File: src/rtl/bcd_time_counter_pkg.sv
// Shared constants and helpers for the BCD time-of-day counter.
// Digit limits are BCD-encoded so they compare directly against counter registers.
package bcd_time_counter_pkg;

  localparam logic [7:0] SEC_MAX     = 8'h59;
  localparam logic [7:0] MIN_MAX     = 8'h59;
  localparam logic [7:0] HR_MAX      = 8'h23;
  localparam logic [7:0] NOON_BCD    = 8'h12;
  localparam int         HR12_OFFSET = 12;

  typedef struct packed {
    logic [7:0] hr;
    logic [7:0] min;
    logic [7:0] sec;
  } bcd_time_t;

  // 24-hour BCD hour to 12-hour BCD hour: 00 -> 12, 13..23 -> 01..11.
  function automatic logic [7:0] hr_to_12(input logic [7:0] hr);
    logic [4:0] bin;
    logic [4:0] h12;
    bin = 5'(hr[7:4]) * 5'd10 + 5'(hr[3:0]);
    if (bin == 5'd0)
      h12 = 5'(HR12_OFFSET);
    else if (bin > 5'(HR12_OFFSET))
      h12 = bin - 5'(HR12_OFFSET);
    else
      h12 = bin;
    if (h12 >= 5'd10)
      hr_to_12 = {4'd1, 4'(h12 - 5'd10)};
    else
      hr_to_12 = {4'd0, h12[3:0]};
  endfunction

endpackage

File: src/rtl/bcd_time_counter_mod.sv
// Two-digit BCD modulo counter (00..MAX_VAL). carry_out is combinational so a
// chain of these counters ripples seconds -> minutes -> hours on one edge.
module bcd_mod_counter #(
  parameter logic [7:0] MAX_VAL = 8'h59
) (
  input  logic       clk,
  input  logic       rst,
  input  logic       inc,
  input  logic       clear,
  output logic [7:0] value,
  output logic       carry_out
);

  logic at_max;

  assign at_max    = (value == MAX_VAL);
  // clear wins over inc, so a cleared counter never carries.
  assign carry_out = inc && !clear && at_max;

  always_ff @(posedge clk or posedge rst) begin
    if (rst) begin
      value <= 8'h00;
    end else if (clear) begin
      value <= 8'h00;
    end else if (inc) begin
      if (at_max)
        value <= 8'h00;
      else if (value[3:0] == 4'd9)
        value <= {value[7:4] + 4'd1, 4'd0};
      else
        value <= {value[7:4], value[3:0] + 4'd1};
    end
  end

endmodule

File: src/rtl/bcd_time_counter.sv
// 24-hour BCD time-of-day counter with a one-second prescaler, manual set mode
// and a 12-hour display view. All inputs are single-cycle pulses, no handshake.
module bcd_time_counter
  import bcd_time_counter_pkg::*;
#(
  parameter int TICKS_PER_SEC = 100000000
) (
  input  logic       clk,
  input  logic       reset,
  input  logic       set_mode,
  input  logic       inc_hr,
  input  logic       inc_min,
  input  logic       clr_sec,
  output logic [7:0] hr_bcd,
  output logic [7:0] min_bcd,
  output logic [7:0] sec_bcd,
  output logic [7:0] hr12_bcd,
  output logic       pm,
  output logic       day_rollover
);

  localparam int             PW   = (TICKS_PER_SEC > 2) ? $clog2(TICKS_PER_SEC) : 1;
  localparam logic [PW-1:0] TERM = PW'(TICKS_PER_SEC - 1);

  logic [PW-1:0] presc;
  logic          sec_tick;
  logic          sec_carry;
  logic          min_carry;
  logic          hr_carry;
  logic          min_inc;
  logic          hr_inc;
  bcd_time_t     now;

  assign sec_tick = !set_mode && (presc == TERM);

  // Set mode freezes the prescaler at 0 so a full second follows its release.
  always_ff @(posedge clk or posedge reset) begin
    if (reset)
      presc <= '0;
    else if (set_mode || clr_sec || sec_tick)
      presc <= '0;
    else
      presc <= presc + PW'(1);
  end

  // In set mode the buttons drive minutes/hours directly and the carry chain is cut.
  assign min_inc = set_mode ? inc_min : sec_carry;
  assign hr_inc  = set_mode ? inc_hr  : min_carry;

  bcd_mod_counter #(.MAX_VAL(SEC_MAX)) u_sec (
    .clk(clk), .rst(reset), .inc(sec_tick), .clear(clr_sec),
    .value(now.sec), .carry_out(sec_carry)
  );

  bcd_mod_counter #(.MAX_VAL(MIN_MAX)) u_min (
    .clk(clk), .rst(reset), .inc(min_inc), .clear(1'b0),
    .value(now.min), .carry_out(min_carry)
  );

  bcd_mod_counter #(.MAX_VAL(HR_MAX)) u_hr (
    .clk(clk), .rst(reset), .inc(hr_inc), .clear(1'b0),
    .value(now.hr), .carry_out(hr_carry)
  );

  always_ff @(posedge clk or posedge reset) begin
    if (reset)
      day_rollover <= 1'b0;
    else
      day_rollover <= hr_carry && !set_mode;
  end

  assign hr_bcd   = now.hr;
  assign min_bcd  = now.min;
  assign sec_bcd  = now.sec;
  assign hr12_bcd = hr_to_12(now.hr);
  assign pm       = (now.hr >= NOON_BCD);

endmodule

File: config.mk
export PLATFORM = ihp-sg13g2
export DESIGN_NAME = bcd_time_counter
export DESIGN_NICKNAME = d
export VERILOG_FILES = /design/src/rtl/bcd_time_counter_pkg.sv /design/src/rtl/bcd_time_counter_mod.sv /design/src/rtl/bcd_time_counter.sv
export SDC_FILE = /design/constraint.sdc
export NUM_CORES = 1
export LEC_CHECK = 0
export ABC_AREA = 1
export BUFFER_PORTS_ARGS = -buffer_cell sg13g2_buf_2
export CAP_MARGIN = 40
export CORE_UTILIZATION = 40
export DETAILED_ROUTE_END_ITERATION = 7
export GPL_TIMING_DRIVEN = 0
export PLACE_DENSITY = 0.7
export SYNTH_ARGS = -nofsm -noshare
export SYNTH_HDL_FRONTEND = slang
export SYNTH_SLANG_ARGS = --single-unit
File: constraint.sdc
create_clock -name clk -period 2.4 [get_ports clk]
set_clock_uncertainty 0.2 [all_clocks]
set_input_delay 0.12 -clock clk [delete_from_list [all_inputs] [get_ports clk]]
set_output_delay 0.12 -clock clk [all_outputs]
set_load 0.005 [all_outputs]
File: ihp-sg13g2_excerpts/config.mk
# Some lines of ihp-sg13g2/config.mk
# The design's config.mk overrides what is set with ?=.
export DONT_USE_CELLS += \
sg13g2_lgcp_1 \
sg13g2_sighold \
sg13g2_slgcp_1 \
sg13g2_dfrbp_2
export IO_PLACER_V ?= Metal2
export IO_PLACER_H ?= Metal3
export MIN_ROUTING_LAYER    ?= Metal2
export MAX_ROUTING_LAYER    ?= Metal5
File: ihp-sg13g2_excerpts/tech.lef
# Some lines of ihp-sg13g2/lef/sg13g2_tech.lef
LAYER Metal2
  TYPE ROUTING ;
  DIRECTION VERTICAL ;
  PITCH 0.48 ;
  WIDTH 0.20 ;
END Metal2
LAYER Metal3
  TYPE ROUTING ;
  DIRECTION HORIZONTAL ;
  PITCH 0.42 ;
  WIDTH 0.20 ;
END Metal3
LAYER Metal4
  TYPE ROUTING ;
  DIRECTION VERTICAL ;
  PITCH 0.48 ;
  WIDTH 0.20 ;
END Metal4
LAYER Metal5
  TYPE ROUTING ;
  DIRECTION HORIZONTAL ;
  PITCH 0.42 ;
  WIDTH 0.20 ;
END Metal5
# Some lines of ihp-sg13g2/lef/sg13g2_stdcell.lef
SITE CoreSite
  CLASS CORE ;
  SIZE 0.48 BY 3.78 ;
END CoreSite
File: ihp-sg13g2_excerpts/setRC.tcl
# Some lines of ihp-sg13g2/setRC.tcl
# kohm/um and pF/um, for estimates until the routed wires are extracted.
set_layer_rc -layer Metal2 -resistance 2.53519E-03 -capacitance 1.69121E-04
set_layer_rc -layer Metal3 -resistance 1.54329E-03 -capacitance 1.82832E-04
set_layer_rc -layer Metal4 -resistance 6.31424E-04 -capacitance 1.66454E-04
set_layer_rc -layer Metal5 -resistance 6.84051E-04 -capacitance 8.57431E-05
set_wire_rc -signal -resistance 2.07259E-03 -capacitance 1.73072E-04
set_wire_rc -clock -resistance 2.48603E-03 -capacitance 1.44812E-04
File: ihp-sg13g2_excerpts/cells.lib
/* An excerpt, not the whole library; the values are those that the flow read. Cells: for some kinds
   of gate, the type with the most instances after synthesis of the first run. It also covers part
   of the worst setup path after layout of the first run. Delay tables are given for some arcs of
   that path, cut to the rows and columns near its slews and loads. Where several tables fit an
   arc's edges, the slowest sets its delay; tables that set no delay on this path are left out. The
   other tables are samples, cut to their first index points. Other cells, attributes and tables are
   omitted. */
/* ihp-sg13g2/lib/sg13g2_stdcell_typ_1p20V_25C.lib */
library (sg13g2_stdcell_typ_1p20V_25C) {
  delay_model : table_lookup;
  capacitive_load_unit (1,pf);
  leakage_power_unit : "1pW";
  time_unit : "1ns";
  voltage_unit : "1V";
  nom_temperature : 25;
  nom_voltage : 1.2;
  operating_conditions (sg13g2_stdcell_typ_1p20V_25C) {
    process : 1;
    temperature : 25;
    voltage : 1.2;
  }
  power_lut_template (POWER_7x7ds1) {
    variable_1 : input_transition_time;
    variable_2 : total_output_net_capacitance;
  }
  lu_table_template (TIMING_DELAY_7x7ds1) {
    variable_1 : input_net_transition;
    variable_2 : total_output_net_capacitance;
  }
  power_lut_template (passive_POWER_7x1ds1) {
    variable_1 : input_transition_time;
  }
  cell (sg13g2_a21o_1) {
    area : 12.7008;
    pin (X) {
      direction : "output";
      function : "((A1*A2)+B1)";
      timing () {
        related_pin : "A1";
        timing_sense : positive_unate;
        timing_type : combinational;
        when : "!B1";
        cell_fall (TIMING_DELAY_7x7ds1) {
          index_1 ("0.0186, 0.0966");
          index_2 ("0.001, 0.0234");
          values ( \
            "0.0920313, 0.15567", \
            "0.121914, 0.18623" \
          );
        }
      }
    }
    pin (A1) {
      direction : "input";
      capacitance : 0.00271758;
      rise_capacitance : 0.00270998;
      fall_capacitance : 0.00272519;
    }
    pin (A2) {
      direction : "input";
      capacitance : 0.00280734;
      rise_capacitance : 0.00285139;
      fall_capacitance : 0.00276328;
    }
    pin (B1) {
      direction : "input";
      capacitance : 0.00263163;
      rise_capacitance : 0.00269596;
      fall_capacitance : 0.00256731;
    }
  }
  cell (sg13g2_buf_4) {
    area : 14.5152;
    pin (X) {
      direction : "output";
      function : "A";
      timing () {
        related_pin : "A";
        timing_sense : positive_unate;
        timing_type : combinational;
        cell_rise (TIMING_DELAY_7x7ds1) {
          index_1 ("0.0186, 0.0966");
          index_2 ("0.001, 0.0936");
          values ( \
            "0.0708627, 0.146472", \
            "0.112562, 0.189354" \
          );
        }
      }
    }
    pin (A) {
      direction : "input";
      capacitance : 0.00370215;
      rise_capacitance : 0.0038592;
      fall_capacitance : 0.00354511;
    }
  }
  cell (sg13g2_dfrbpq_1) {
    area : 48.9888;
    cell_leakage_power : 510.516;
    pin (Q) {
      direction : "output";
      function : "IQ";
      timing () {
        related_pin : "CLK";
        timing_sense : non_unate;
        timing_type : rising_edge;
        cell_rise (TIMING_DELAY_7x7ds1) {
          index_1 ("0.0186, 0.0966");
          index_2 ("0.001, 0.0234, 0.039");
          values ( \
            "0.156312, 0.221556, 0.264872", \
            "0.193883, 0.259702, 0.303134" \
          );
        }
      }
    }
    pin (CLK) {
      direction : "input";
      capacitance : 0.00276968;
      rise_capacitance : 0.00296935;
      fall_capacitance : 0.00253673;
      internal_power () {
        rise_power (passive_POWER_7x1ds1) {
          index_1 ("0.0186, 0.0966, 0.174");
          values ( \
            "0.0110468, 0.0106605, 0.0106869" \
          );
        }
      }
    }
    pin (D) {
      direction : "input";
      capacitance : 0.00141962;
      rise_capacitance : 0.00140953;
      fall_capacitance : 0.00142972;
    }
    pin (RESET_B) {
      direction : "input";
      capacitance : 0.00508666;
      rise_capacitance : 0.00509659;
      fall_capacitance : 0.00507838;
    }
    ff (IQ,IQN) {
      clear : "RESET_B'";
      clocked_on : "CLK";
      next_state : "D";
    }
  }
  cell (sg13g2_inv_1) {
    area : 5.4432;
    cell_leakage_power : 63.0032;
    pin (Y) {
      direction : "output";
      function : "!(A)";
      timing () {
        related_pin : "A";
        timing_sense : negative_unate;
        timing_type : combinational;
        cell_fall (TIMING_DELAY_7x7ds1) {
          index_1 ("0.0966, 0.174");
          index_2 ("0.001, 0.0234");
          values ( \
            "0.0396842, 0.11785", \
            "0.0504068, 0.151895" \
          );
        }
      }
    }
    pin (A) {
      direction : "input";
      capacitance : 0.00286745;
      rise_capacitance : 0.0029192;
      fall_capacitance : 0.00281571;
    }
  }
  cell (sg13g2_nand2_1) {
    area : 7.2576;
    cell_leakage_power : 81.2456;
    pin (Y) {
      direction : "output";
      function : "!(A*B)";
    }
    pin (A) {
      direction : "input";
      capacitance : 0.00288593;
      rise_capacitance : 0.00292764;
      fall_capacitance : 0.00284422;
    }
    pin (B) {
      direction : "input";
      capacitance : 0.00297812;
      rise_capacitance : 0.00309603;
      fall_capacitance : 0.0028602;
    }
  }
  cell (sg13g2_nand3_1) {
    area : 9.072;
    pin (Y) {
      direction : "output";
      function : "!(A*B*C)";
      timing () {
        related_pin : "B";
        timing_sense : negative_unate;
        timing_type : combinational;
        cell_fall (TIMING_DELAY_7x7ds1) {
          index_1 ("0.0186, 0.0966");
          index_2 ("0.001, 0.0234, 0.039");
          values ( \
            "0.0533148, 0.188643, 0.281644", \
            "0.0793009, 0.223065, 0.316535" \
          );
        }
      }
    }
    pin (A) {
      direction : "input";
      capacitance : 0.00287977;
      rise_capacitance : 0.00291574;
      fall_capacitance : 0.0028438;
    }
    pin (B) {
      direction : "input";
      capacitance : 0.00300949;
      rise_capacitance : 0.00311491;
      fall_capacitance : 0.00290407;
    }
    pin (C) {
      direction : "input";
      capacitance : 0.00297917;
      rise_capacitance : 0.00310025;
      fall_capacitance : 0.00285809;
    }
  }
  cell (sg13g2_nor2_1) {
    area : 7.2576;
    cell_leakage_power : 82.9235;
    pin (Y) {
      direction : "output";
      function : "!(A+B)";
      timing () {
        related_pin : "A";
        timing_sense : negative_unate;
        timing_type : combinational;
        cell_rise (TIMING_DELAY_7x7ds1) {
          index_1 ("0.0186, 0.0966");
          index_2 ("0.001, 0.0234");
          values ( \
            "0.0419479, 0.172917", \
            "0.0656106, 0.20404" \
          );
        }
      }
      internal_power () {
        related_pin : "B";
        rise_power (POWER_7x7ds1) {
          index_1 ("0.0186, 0.0966, 0.174");
          index_2 ("0.001, 0.0234, 0.039");
          values ( \
            "0.00214703, 0.00254861, 0.00255102", \
            "0.00206685, 0.00230515, 0.00233929", \
            "0.00221496, 0.00228389, 0.00230219" \
          );
        }
      }
    }
    pin (A) {
      direction : "input";
      capacitance : 0.00304068;
      rise_capacitance : 0.00301218;
      fall_capacitance : 0.00306918;
    }
    pin (B) {
      direction : "input";
      capacitance : 0.00291906;
      rise_capacitance : 0.00299277;
      fall_capacitance : 0.00284534;
    }
  }
  cell (sg13g2_xor2_1) {
    area : 14.5152;
    pin (X) {
      direction : "output";
      function : "(A^B)";
      timing () {
        related_pin : "A";
        timing_sense : positive_unate;
        timing_type : combinational;
        when : "!B";
        cell_rise (TIMING_DELAY_7x7ds1) {
          index_1 ("0.0186, 0.0966");
          index_2 ("0.001, 0.0234, 0.039");
          values ( \
            "0.0718354, 0.20564, 0.296091", \
            "0.108702, 0.241829, 0.332504" \
          );
        }
      }
    }
    pin (A) {
      direction : "input";
      capacitance : 0.00574527;
      rise_capacitance : 0.00581365;
      fall_capacitance : 0.00567688;
    }
    pin (B) {
      direction : "input";
      capacitance : 0.00513561;
      rise_capacitance : 0.00521677;
      fall_capacitance : 0.00505445;
    }
  }
}
=== Word-level counts from Yosys, hierarchy flattened ===
Index checks and enable logic that the tools add are counted.

* Register bits: 52
* Output and inout port bits: 34
* Word-level logic and storage cells: 61

* Add/sub/neg operators: 10
* Multiply operators: 1
* Order comparisons: 3
* Eq/ne operators: 7
* Mux-type cells: 14
* Reductions and logical operators: 18

{| class="wikitable"
|+ Operator list
! cell !! count
|-
| 2-to-1 mux 8 bit || 8
|-
| adder 27 x 1 -> 27 bit (second input constant) || 1
|-
| equality test 27 bit (second input constant) || 1
|-
| 2-to-1 mux 27 bit || 1
|-
| adder 4 x 1 -> 4 bit (second input constant) || 6
|-
| equality test 8 x 7 -> 1 bit (second input constant) || 2
|-
| 2-to-1 mux 5 bit || 3
|-
| equality test 4 bit (second input constant) || 3
|-
| equality test 8 x 6 -> 1 bit (second input constant) || 1
|-
| greater-or-equal comparator 8 x 5 -> 1 bit (second input constant) || 1
|-
| logical AND 1 bit || 6
|-
| AND reduction 2 bit || 3
|-
| nonzero test 2 bit || 3
|-
| adder 5 x 4 -> 5 bit || 1
|-
| greater-or-equal comparator 5 x 4 -> 1 bit (second input constant) || 1
|-
| > comparator 5 x 4 -> 1 bit (second input constant) || 1
|-
| logical NOT 5 bit || 1
|-
| subtractor 5 x 4 -> 5 bit (second input constant) || 1
|-
| multiplier 4 x 3 -> 4 bit (second input constant) || 1
|-
| subtractor 4 bit (second input constant) || 1
|-
| nonzero test 3 bit || 1
|-
| logical NOT 1 bit || 2
|-
| logical OR 1 bit || 2
|-
| 2-to-1 mux 1 bit || 2
|}

=== Logic depth before layout (Yosys ltp) ===
Gate-level depths: netlist of the first run.

* Depth in word-level cells: 9
* Gate-level depth with buffers: 14
* Depth with buffers taken out: 13

=== By module ===
A second synthesis of the first run with hierarchy kept.

* Cells, all modules: 398
* Area total of the unflattened synthesis: 5495.8 sq um

{| class="wikitable"
|+ Modules (own cells, without submodules)
! module !! times used !! cells an instance !! area an instance (sq um) !! sequential area each (sq um)
|-
| bcd_time_counter || 1 || 214 || 2952.0 || 1371.7
|-
| bcd_mod_counter at u_min ... || 2 || 56 || 807.4 || 391.9
|-
| bcd_mod_counter at u_hr || 1 || 72 || 929.0 || 391.9
|}

=== Least setup slack after synthesis of the first run ===
OpenSTA, ideal clock, no wires.

* Path type: register to register
* Start point: register presc[0]
* End point: register presc[25]
* Library setup time: 0.119 ns
* Data arrival time: 1.601 ns
* Data required time: 2.081 ns
* Setup slack: 0.480 ns
* Stages on the path, launching flop included: 13
* Path buffers: 0
* Period minus slack after synthesis: 1.920 ns
* Cells stage by stage: dfrbpq_1 nand2_2 nor3_2 nand4_1 nor3_2 nand4_1 nor3_2 nand3_1 nor3_2 inv_2 nor2_1 nor2_1 nor2_2

* Word-level cells in the longest chain between the ends: 4
* Elaborated cells between the ends (all ways): 5
* Those cells by class: 1 x add/sub; 1 x eq/ne; 1 x mux; 2 x reduce/logical

{| class="wikitable"
|+ Ends and longest elaborated chain
! item !! RTL line !! RTL
|-
| from (decl) || bcd_time_counter.sv:25 || <nowiki>logic [PW-1:0] presc;</nowiki>
|-
| from (signal assigned) || bcd_time_counter.sv:43 || <nowiki>presc <= presc + PW'(1);</nowiki>
|-
| branches (longest 3 deep; another with adder 27 x 1 -> 27 bit) || n/a ||
|-
| 2-to-1 mux 27 bit (*) || bcd_time_counter.sv:40 || <nowiki>else if (set_mode || clr_sec || sec_tick)</nowiki>
|}

Every way passes the cells marked *.
A chain may end at the register's enable or synchronous reset.

=== Worst setup path after layout of the first run ===
* Start point: register u_hr.value[4]
* End point: output hr12_bcd[2]

* Word-level cells in the longest chain between the ends: 7
* Elaborated cells between the ends (all ways): 10
* Those cells by class: 3 x add/sub; 1 x mul; 2 x order compare; 3 x mux; 1 x reduce/logical

{| class="wikitable"
|+ Ends and longest elaborated chain
! item !! RTL line !! RTL
|-
| from (decl) || bcd_time_counter_mod.sv:10 || <nowiki>output logic [7:0] value,</nowiki>
|-
| from (signal assigned) || bcd_time_counter_mod.sv:29 || <nowiki>value <= {value[7:4] + 4'd1, 4'd0};</nowiki>
|-
| from (signal assigned) || bcd_time_counter_mod.sv:31 || <nowiki>value <= {value[7:4], value[3:0] + 4'd1};</nowiki>
|-
| multiplier 4 x 3 -> 4 bit (*) || bcd_time_counter_pkg.sv:21 || <nowiki>bin = 5'(hr[7:4]) * 5'd10 + 5'(hr[3:0]);</nowiki>
|-
| adder 5 x 4 -> 5 bit (*) || bcd_time_counter_pkg.sv:21 ||
|-
| subtractor 5 x 4 -> 5 bit / > comparator 5 x 4 -> 1 bit (equally long branches) || bcd_time_counter_pkg.sv:25, bcd_time_counter_pkg.sv:24 ||
|-
| 2-to-1 mux 5 bit || bcd_time_counter_pkg.sv:24 || <nowiki>else if (bin > 5'(HR12_OFFSET))</nowiki>
|-
| 2-to-1 mux 5 bit (*) || bcd_time_counter_pkg.sv:22 || <nowiki>if (bin == 5'd0)</nowiki>
|-
| subtractor 4 bit / greater-or-equal comparator 5 x 4 -> 1 bit (equally long branches) || bcd_time_counter_pkg.sv:29, bcd_time_counter_pkg.sv:28 ||
|-
| 2-to-1 mux 5 bit (*) || bcd_time_counter_pkg.sv:28 || <nowiki>if (h12 >= 5'd10)</nowiki>
|-
| to (decl) || bcd_time_counter.sv:17 || <nowiki>output logic [7:0] hr12_bcd,</nowiki>
|}

Every way passes the cells marked *; elsewhere a longest branch is shown, timed or not.

=== The excerpt's cells in the synthesized netlist of the first run ===
{| class="wikitable"
|+ Instances and area
! library cell !! count !! total area (sq um)
|-
| nor2_1 || 59 || 428.2
|-
| nand2_1 || 54 || 391.9
|-
| inv_1 || 53 || 288.5
|-
| dfrbpq_1 || 52 || 2547.4
|-
| nand3_1 || 17 || 154.2
|-
| xor2_1 || 8 || 116.1
|-
| a21o_1 || 2 || 25.4
|-
| buf_4 || 1 || 14.5
|-
| other types (19) || 113 || 1137.6
|-
| all cells || 359 || 5103.9
|}

=== Worst setup path after layout of the first run, arc by arc ===
Extracted parasitics: loads include the wires, and delays are computed at the effective capacitance, not at the whole load.

* Path type: register to output
* Clock arrival at the launching flip-flop: 0.2289 ns

{| class="wikitable"
|+ Arcs
! library cell !! timing arc !! edges !! input wire delay (ns) !! input slew (ns) !! output load (pF) !! arc delay (ns) !! arrival at the output (ns)
|-
| dfrbpq_1 || CLK to Q || rise to rise || 0.0000 || 0.0485 || 0.0070 || 0.1881 || 0.4170
|-
| buf_1 || A to X || rise to rise || 0.0000 || 0.0386 || 0.0218 || 0.1191 || 0.5361
|-
| buf_4 || A to X || rise to rise || 0.0002 || 0.0961 || 0.0437 || 0.1475 || 0.6838
|-
| xor2_1 || A to X || rise to rise || 0.0005 || 0.0600 || 0.0131 || 0.1635 || 0.8478
|-
| nand2b_1 || A_N to Y || rise to rise || 0.0001 || 0.1326 || 0.0102 || 0.1225 || 0.9705
|-
| nand2_1 || A to Y || rise to fall || 0.0001 || 0.0645 || 0.0068 || 0.0707 || 1.0413
|-
| xnor2_1 || B to Y || fall to rise || 0.0000 || 0.0561 || 0.0083 || 0.1055 || 1.1468
|-
| inv_1 || A to Y || rise to fall || 0.0001 || 0.1062 || 0.0068 || 0.0618 || 1.2087
|-
| nand2_1 || A to Y || fall to rise || 0.0000 || 0.0417 || 0.0068 || 0.0472 || 1.2559
|-
| nor2_1 || A to Y || rise to fall || 0.0000 || 0.0515 || 0.0068 || 0.0517 || 1.3076
|-
| nor2_1 || A to Y || fall to rise || 0.0000 || 0.0451 || 0.0085 || 0.0948 || 1.4024
|-
| nand3_1 || B to Y || rise to fall || 0.0001 || 0.0886 || 0.0068 || 0.1133 || 1.5158
|-
| a21o_1 || A1 to X || fall to fall || 0.0000 || 0.0828 || 0.0138 || 0.1533 || 1.6692
|-
| nand2_1 || A to Y || fall to rise || 0.0001 || 0.0584 || 0.0040 || 0.0434 || 1.7126
|-
| nand2_1 || A to Y || rise to fall || 0.0000 || 0.0383 || 0.0035 || 0.0470 || 1.7597
|-
| nand2b_1 || B to Y || fall to rise || 0.0000 || 0.0352 || 0.0042 || 0.0415 || 1.8012
|-
| buf_2 || A to X || rise to rise || 0.0000 || 0.0340 || 0.0072 || 0.0729 || 1.8741
|}

* Data arrival time: 1.8742 ns
* Data required time: 2.0800 ns
* Setup slack: 0.2058 ns

==> flow_summary.ini, run 1 <==
[timing]
drv_fanout = 0
fin_crit_ps = 2190
relSlewSlack = 0.863
finalSetupViolCount = 0
fin_crit_sh = 0.914
maxSlewViolCount = 0
hold_violations = 0
achievable-frequency_mhz = 456
worst_slack_ps = 206
worstMarginPinSlew_ps = 344

[clock_network]
cts_max_path_buffers = 2
cts_tree = done
cts_buffers = 9
cts_max_level = 3
cts.reportedPaths.clkPinSlew_ps = 50
ctsRootBufferMaster = buf_4
cts.sinks = 52
worstSkewPairLatency_ps = 230

[floorplan]
ios = 40
die_y_um = 148
design.core.area_um2 = 12300
nWellTaps = 0
die_x_um = 148
die_area_um2 = 21900
start_util = 0.415
num_rows = 29

[worst_setup_path]
cp-endpoint = hr12_bcd[2]
reg2reg_depth = 13
path_class = flip-flop to output port
timing.reg2reg.setup_slack_ps = 240
r2r-end = presc[26]
reg2reg_from = presc[0]
arrival_ps = 1870
start_kind = flip-flop
crit_path_start = u_hr.value[4]
critPathRequiredTime_ps = 2080
crit_path_max_fanout = 8
endpoint_kind = output port

[cells_and_area]
fill_cells = 752
area.growth.synth_to_final_pct = 14.5
diodes = 0
drive_gt1_frac = 0.150
finalNonFillerCells = 434
final_nets = 438

[synthesis]
synthesis.area_um2 = 5100
postSynthCellCount = 359
synth_top_cell_area_share = 0.499
yosysMostFrequentCell = nor2_1
yosysSeqAreaShare = 0.499
netlist_top_cells_area = dfrbpq_1 (50%), nor2_1 (8.4%), nand2_1 (7.7%)
synth.distinct_cells = 27
ys_ff_latch = 52
ys_warn_count = 1
synth_top_cell_by_area = dfrbpq_1
ys.flop_type = dfrbpq_1
yosys-top-cells-count = nor2_1 (59), nand2_1 (54), inv_1 (53)
syn_avg_cell_area_um2 = 14.2

[pwr]
swShare = 0.260
worst_ir_drop_vdd_v = 0.00480
p_per_area_nw_per_um2 = 423
p_comb_frac = 0.307
finalPower_w = 0.00247
power.share.sequential = 0.561
intPower_w = 0.00183
p_leak_nw = 427
pwr-share-clk = 0.131
power.switching_w = 0.000644

[detailed_routing]
drt_iter0_markers = 114
route.metal3.wl_mm = 3.60
antenna_left = 0
avgRoutedWirePerCell_um = 18.9
wl_mm = 8.21
route.detailed.drc = 0
drt-metal2-wl_mm = 4.53
first_pass_iters = 4
wl_metal4_um = 86
top_layer = Metal4
vias_per_cell = 5.47
num_vias = 2373

[global_routing]
grt_pass1_vias = 2385
grt_pass1_wl_mm = 13.7
antenna_found_initial = 0
grt_usage = 0.0538
grt_max_degree = 9
grt_remaining_overflow = 0

[placed_design]
dp_hpwl_mm = 6.33
dp_slack_ps = -135
dp.cells = 411
io_buffers = 36
globalplace.congestion = 0.445

[run_status]
status = finished clean

[worst_hold_path]
worstHoldPathCells = 5
holdCritPathClass = primary input to flip-flop

[flow_run]
drv_cap = 0
-- final cells by class --
class | instances | area, µm² | area share
flip-flops and latches | 52 | 2550 | 0.436
multi-input cells | 243 | 2200 | 0.376
repair buffers | 60 | 555 | 0.0950
inverters | 54 | 296 | 0.0506
clock buffers | 9 | 131 | 0.0224
plain buffers | 9 | 74.4 | 0.0127
clock inverters | 4 | 21.8 | 0.00373
tie cells | 3 | 21.8 | 0.00373
-- worst min path at each step --
stage,end,slack [ps],startpoint
after CTS,u_min.value[0],5,inc_min
after floorplan,u_sec.value[7],-20,clr_sec
final,u_hr.value[3],30,inc_hr
after global placement,presc[0],80,presc[0]
after global routing,u_hr.value[3],20,inc_hr
after detailed placement,presc[0],80,presc[0]
-- power groups by stage --
| stage | clock [W] | combinational (W) | sequential [W] |
|---|---|---|---|
| 6_report | 0.000325 | 0.000760 | 0.00139 |
| 5_1_grt | 0.000374 | 0.000853 | 0.00140 |
| 4_1_cts | 0.000341 | 0.000754 | 0.00139 |
| 3_5_place_dp | 0 | 0.000749 | 0.00141 |
| 3_3_place_gp | 0 | 0.000723 | 0.00141 |
| 2_1_floorplan | 0 | 0.000463 | 0.00139 |
-- critical path: stages, from the launching register on --
cell and delay [ps]:
dfrbpq_1 190, buf_1 120, buf_4 150, xor2_1 160, nand2b_1 120, nand2_1 70
xnor2_1 110, inv_1 60, nand2_1 50, nor2_1 50, nor2_1 90, nand3_1 110
a21o_1 150, nand2_1 40, nand2_1 50, nand2b_1 40, buf_2 70
-- per-stage QoR --
stage	util	area, µm²	hold slack (ps)	setup TNS, ps
floorplan	-	5120	-24.1	0
global placement	0.442	5450	76.1	0
detailed placement	0.450	5550	76.2	-737
CTS	0.468	5760	4.97	0
global route	0.475	5840	19.7	-23.4
finish	0.475	5840	25.0	0
-- cells by family after synthesis --
| family | Yosys count | share of synthesized area |
|---|---|---|
| AO/OA/AOI/OAI | 29 | 0.0530 |
| XOR/XNOR | 19 | 0.0540 |
| buffers and inverters | 63 | 0.0725 |
| flip-flops | 52 | 0.499 |
| other | 1 | 0.00142 |
| AND/OR/NAND/NOR | 195 | 0.320 |
-- registers in the layout, summed over array words and instances, names as in the netlist --
signal        flops
day_rollover      1
presc            27
u_sec.value       8
u_min.value       8
u_hr.value        8
-- layout by cell type, fill, tap and decap left out --
cell	Yosys	routed
nand2b_1	5	5
dlygate4sd3_1	0	3
nor2_2	2	2
inv_2	1	1
a21o_1	2	2
and3_1	1	1
xor2_1	8	8
nand2_2	2	4
buf_4	1	11
nand2b_2	1	1
inv_1	53	57
and2_1	4	4
nor2_1	59	59
xnor2_1	11	11
buf_8	0	1
tielo	1	3
nand4_1	4	4
nor2b_1	4	4
nor4_1	7	6
a21oi_1	13	13
nor3_2	4	4
dfrbpq_1	52	52
buf_1	7	24
nor2b_2	1	1
o21ai_1	14	14
nand3_1	17	17
nor4_2	0	1
buf_2	1	39
nand2_1	54	52
nor3_1	30	30
-- repair_timing --
action | in CTS | in global routing
setup buffers | 2 | 5
endpoints found under the hold margin | 7 | 2
hold buffers | 2 | 1
gates resized for setup | 1 | 5
setup endpoints to repair | 7 | 16
pin swaps | 1 | 6
-- metal layers --
layer / vias to the layer above / GRT usage
Metal5: - / 0
Metal4: 0 / 0
Metal3: 27 / 0.0879
Metal2: 1013 / 0.132
Metal1: 1333 / -
Power figures use the tool's default switching activity.
==> inputs of run 2 (changes only) <==
CELL_PAD_IN_SITES_DETAIL_PLACEMENT = 0   (was default)
CELL_PAD_IN_SITES_GLOBAL_PLACEMENT = 1   (was default)
CORE_UTILIZATION = 45   (was 40)
PLACE_DENSITY = 0.92   (was 0.7)
==> run 2 against run 1 <==
Net effect:
- final cell count rose by 0.23%
- routed wire length rose by 4.9%
- critical path depth unchanged
- die area fell by 8.5%
- clock power about the same
- via count is 2.6% higher
- non-clock buffer count grew 1
- sequential share of layout area decreased by 0.16 points
- power increased by 0.59%
- critical endpoint is now u_hr.value[2]
- highest routed layer is now Metal5
==> flow_summary.ini, run 2 (synthesized netlist as in run 1, its figures left out) <==
[detailed_routing]
wl_mm = 8.61
antenna_left = 0
route.detailed.drc = 0
avgRoutedWirePerCell_um = 19.8
drt_iter0_markers = 155
first_pass_iters = 4
num_vias = 2434
vias_per_cell = 5.60

[clock_network]
worstSkewPairLatency_ps = 230
ctsRootBufferMaster = buf_4
cts_tree = done
cts.reportedPaths.clkPinSlew_ps = 50
cts_max_level = 3
cts_buffers = 9
cts.sinks = 52
cts_max_path_buffers = 2

[run_status]
status = finished clean

[worst_setup_path]
worst_path_most_repeated_cell = buf_2
critPathRequiredTime_ps = 2300
slowest_stage = dlygate4sd3_1
reg2reg_depth = 15
r2r-end = presc[23]
crit_path_max_fanout = 8
timing.reg2reg.setup_slack_ps = 190
endpoint_kind = flip-flop
cp_slowest_stage_delay_ps = 360
path_class = primary input to flip-flop
path_cells = dlygate4sd3_1 -> buf_2 -> nor3_1 -> nand4_1 -> nor4_2 -> buf_2 -> nand3_1 -> nand2_2 -> and2_1 -> buf_2 -> nand2_1 -> nand2_1 -> buf_4 -> buf_1 -> nand3_1 -> o21ai_1
reg2reg_from = presc[0]
critPathBufInv = 6
arrival_ps = 2190
critical_path.top_delay_family = simple AND/OR/NAND/NOR gates
start_kind = primary input

[placed_design]
globalplace.congestion = 0.450
dp_hpwl_mm = 6.56
placed_area_um2 = 5530
io_buffers = 36
dp_slack_ps = -151

[worst_hold_path]
hold_path_end = u_hr.value[3]
worstHoldPathCells = 5
min_from = inc_hr
holdCritPathClass = primary input to flip-flop

[cells_and_area]
final_cell_area_um2 = 5870
diodes = 0
area.growth.synth_to_final_pct = 14.9
largest-register = presc
final_nets = 439
drive_gt1_frac = 0.154
fill_cells = 646
final_common_cell = nor2_1
post-route-util = 0.542
final_cell_mix = nor2_1 (59), inv_1 (57), dfrbpq_1 (52)
largest_reg_flops = 27

[global_routing]
antenna_found_initial = 0
grt_pass1_vias = 2380
grt_remaining_overflow = 0
grt_max_degree = 9
grt_pass1_wl_mm = 14.1
grt_usage = 0.0613

[timing]
drv_fanout = 0
tns_ps = 0
hold_violations = 0
finalSetupViolCount = 0
relSlewSlack = 0.825
maxSlewViolCount = 0
worst_slack_ps = 111
fin_crit_ps = 2290
fin_crit_sh = 0.954
achievable-frequency_mhz = 437
worstMarginPinSlew_ps = 440

[floorplan]
die_x_um = 142
ios = 40
die_area_um2 = 20000
die_y_um = 142
num_rows = 27
design.core.area_um2 = 10800
nWellTaps = 0
start_util = 0.471

[flow_run]
drv_cap = 0

[pwr]
worst_ir_drop_vdd_v = 0.00654
p_leak_nw = 327
p_per_area_nw_per_um2 = 424
finalPower_w = 0.00249
-- run 2: worst register-to-register path, stage delays in order (launching register included) --
cell	delay (ps)
dfrbpq_1	210
nand2_2	70
nor3_2	130
nand4_1	130
buf_2	120
buf_1	80
nor3_2	110
nand4_1	190
nor3_2	210
nand3_1	210
nor3_2	150
buf_8	110
inv_2	40
nor2b_2	50
nor2_1	50
nor2_2	50
-- run 2: area by class of cell --
type / instances / area [µm²] / area share
clock inverters: 4 / 21.8 / 0.00371
multi-input cells: 243 / 2200 / 0.375
clock buffers: 9 / 131 / 0.0223
inverters: 54 / 296 / 0.0504
plain buffers: 9 / 74.4 / 0.0127
repair buffers: 61 / 573 / 0.0977
flip-flops and latches: 52 / 2550 / 0.434
tie cells: 3 / 21.8 / 0.00371
-- run 2: repair_timing --
item,4_1_cts,5_1_grt
setup endpoints to repair,7,16
gates resized for setup,1,6
endpoints found under the hold margin,7,1
setup buffers,3,7
hold buffers,2,1
pin swaps,1,9
-- run 2: per-layer routing --
metal | vias to the layer above | part of all wire | global-route usage | routed length (µm)
Metal1 | 1327 | - | - | -
Metal2 | 1063 | 0.55 | 0.160 | 4760
Metal5 | - | 0.0041 | 0 | 35
Metal3 | 39 | 0.42 | 0.0928 | 3580
Metal4 | 5 | 0.027 | 0 | 234
-- run 2: worst max path at each step --
stage / start / to / slack [ps] / cells past startpoint
2_1_floorplan: presc[0] / presc[25] / 480 / 12
3_3_place_gp: presc[0] / u_hr.value[7] / 60 / 13
3_5_place_dp: presc[0] / u_hr.value[7] / -150 / 14
4_1_cts: u_hr.value[4] / hr12_bcd[2] / 60 / 14
5_1_grt: presc[16] / u_hr.value[2] / -20 / 15
6_report: set_mode / u_hr.value[2] / 110 / 16
-- run 2: report_power, final --
group	total [W]	switching (W)	internal, W
registers	0.00139	0.0000815	0.00131
clock network	0.000328	0.000185	0.000143
logic	0.000768	0.000384	0.000383
-- run 2: per-stage QoR --
stage	cells	hold WS [ps]
after detailed placement	409	77.9
final	435	41.0
after floorplan	361	-24.1
after global placement	397	75.1
after CTS	427	21.7
after global routing	435	40.8
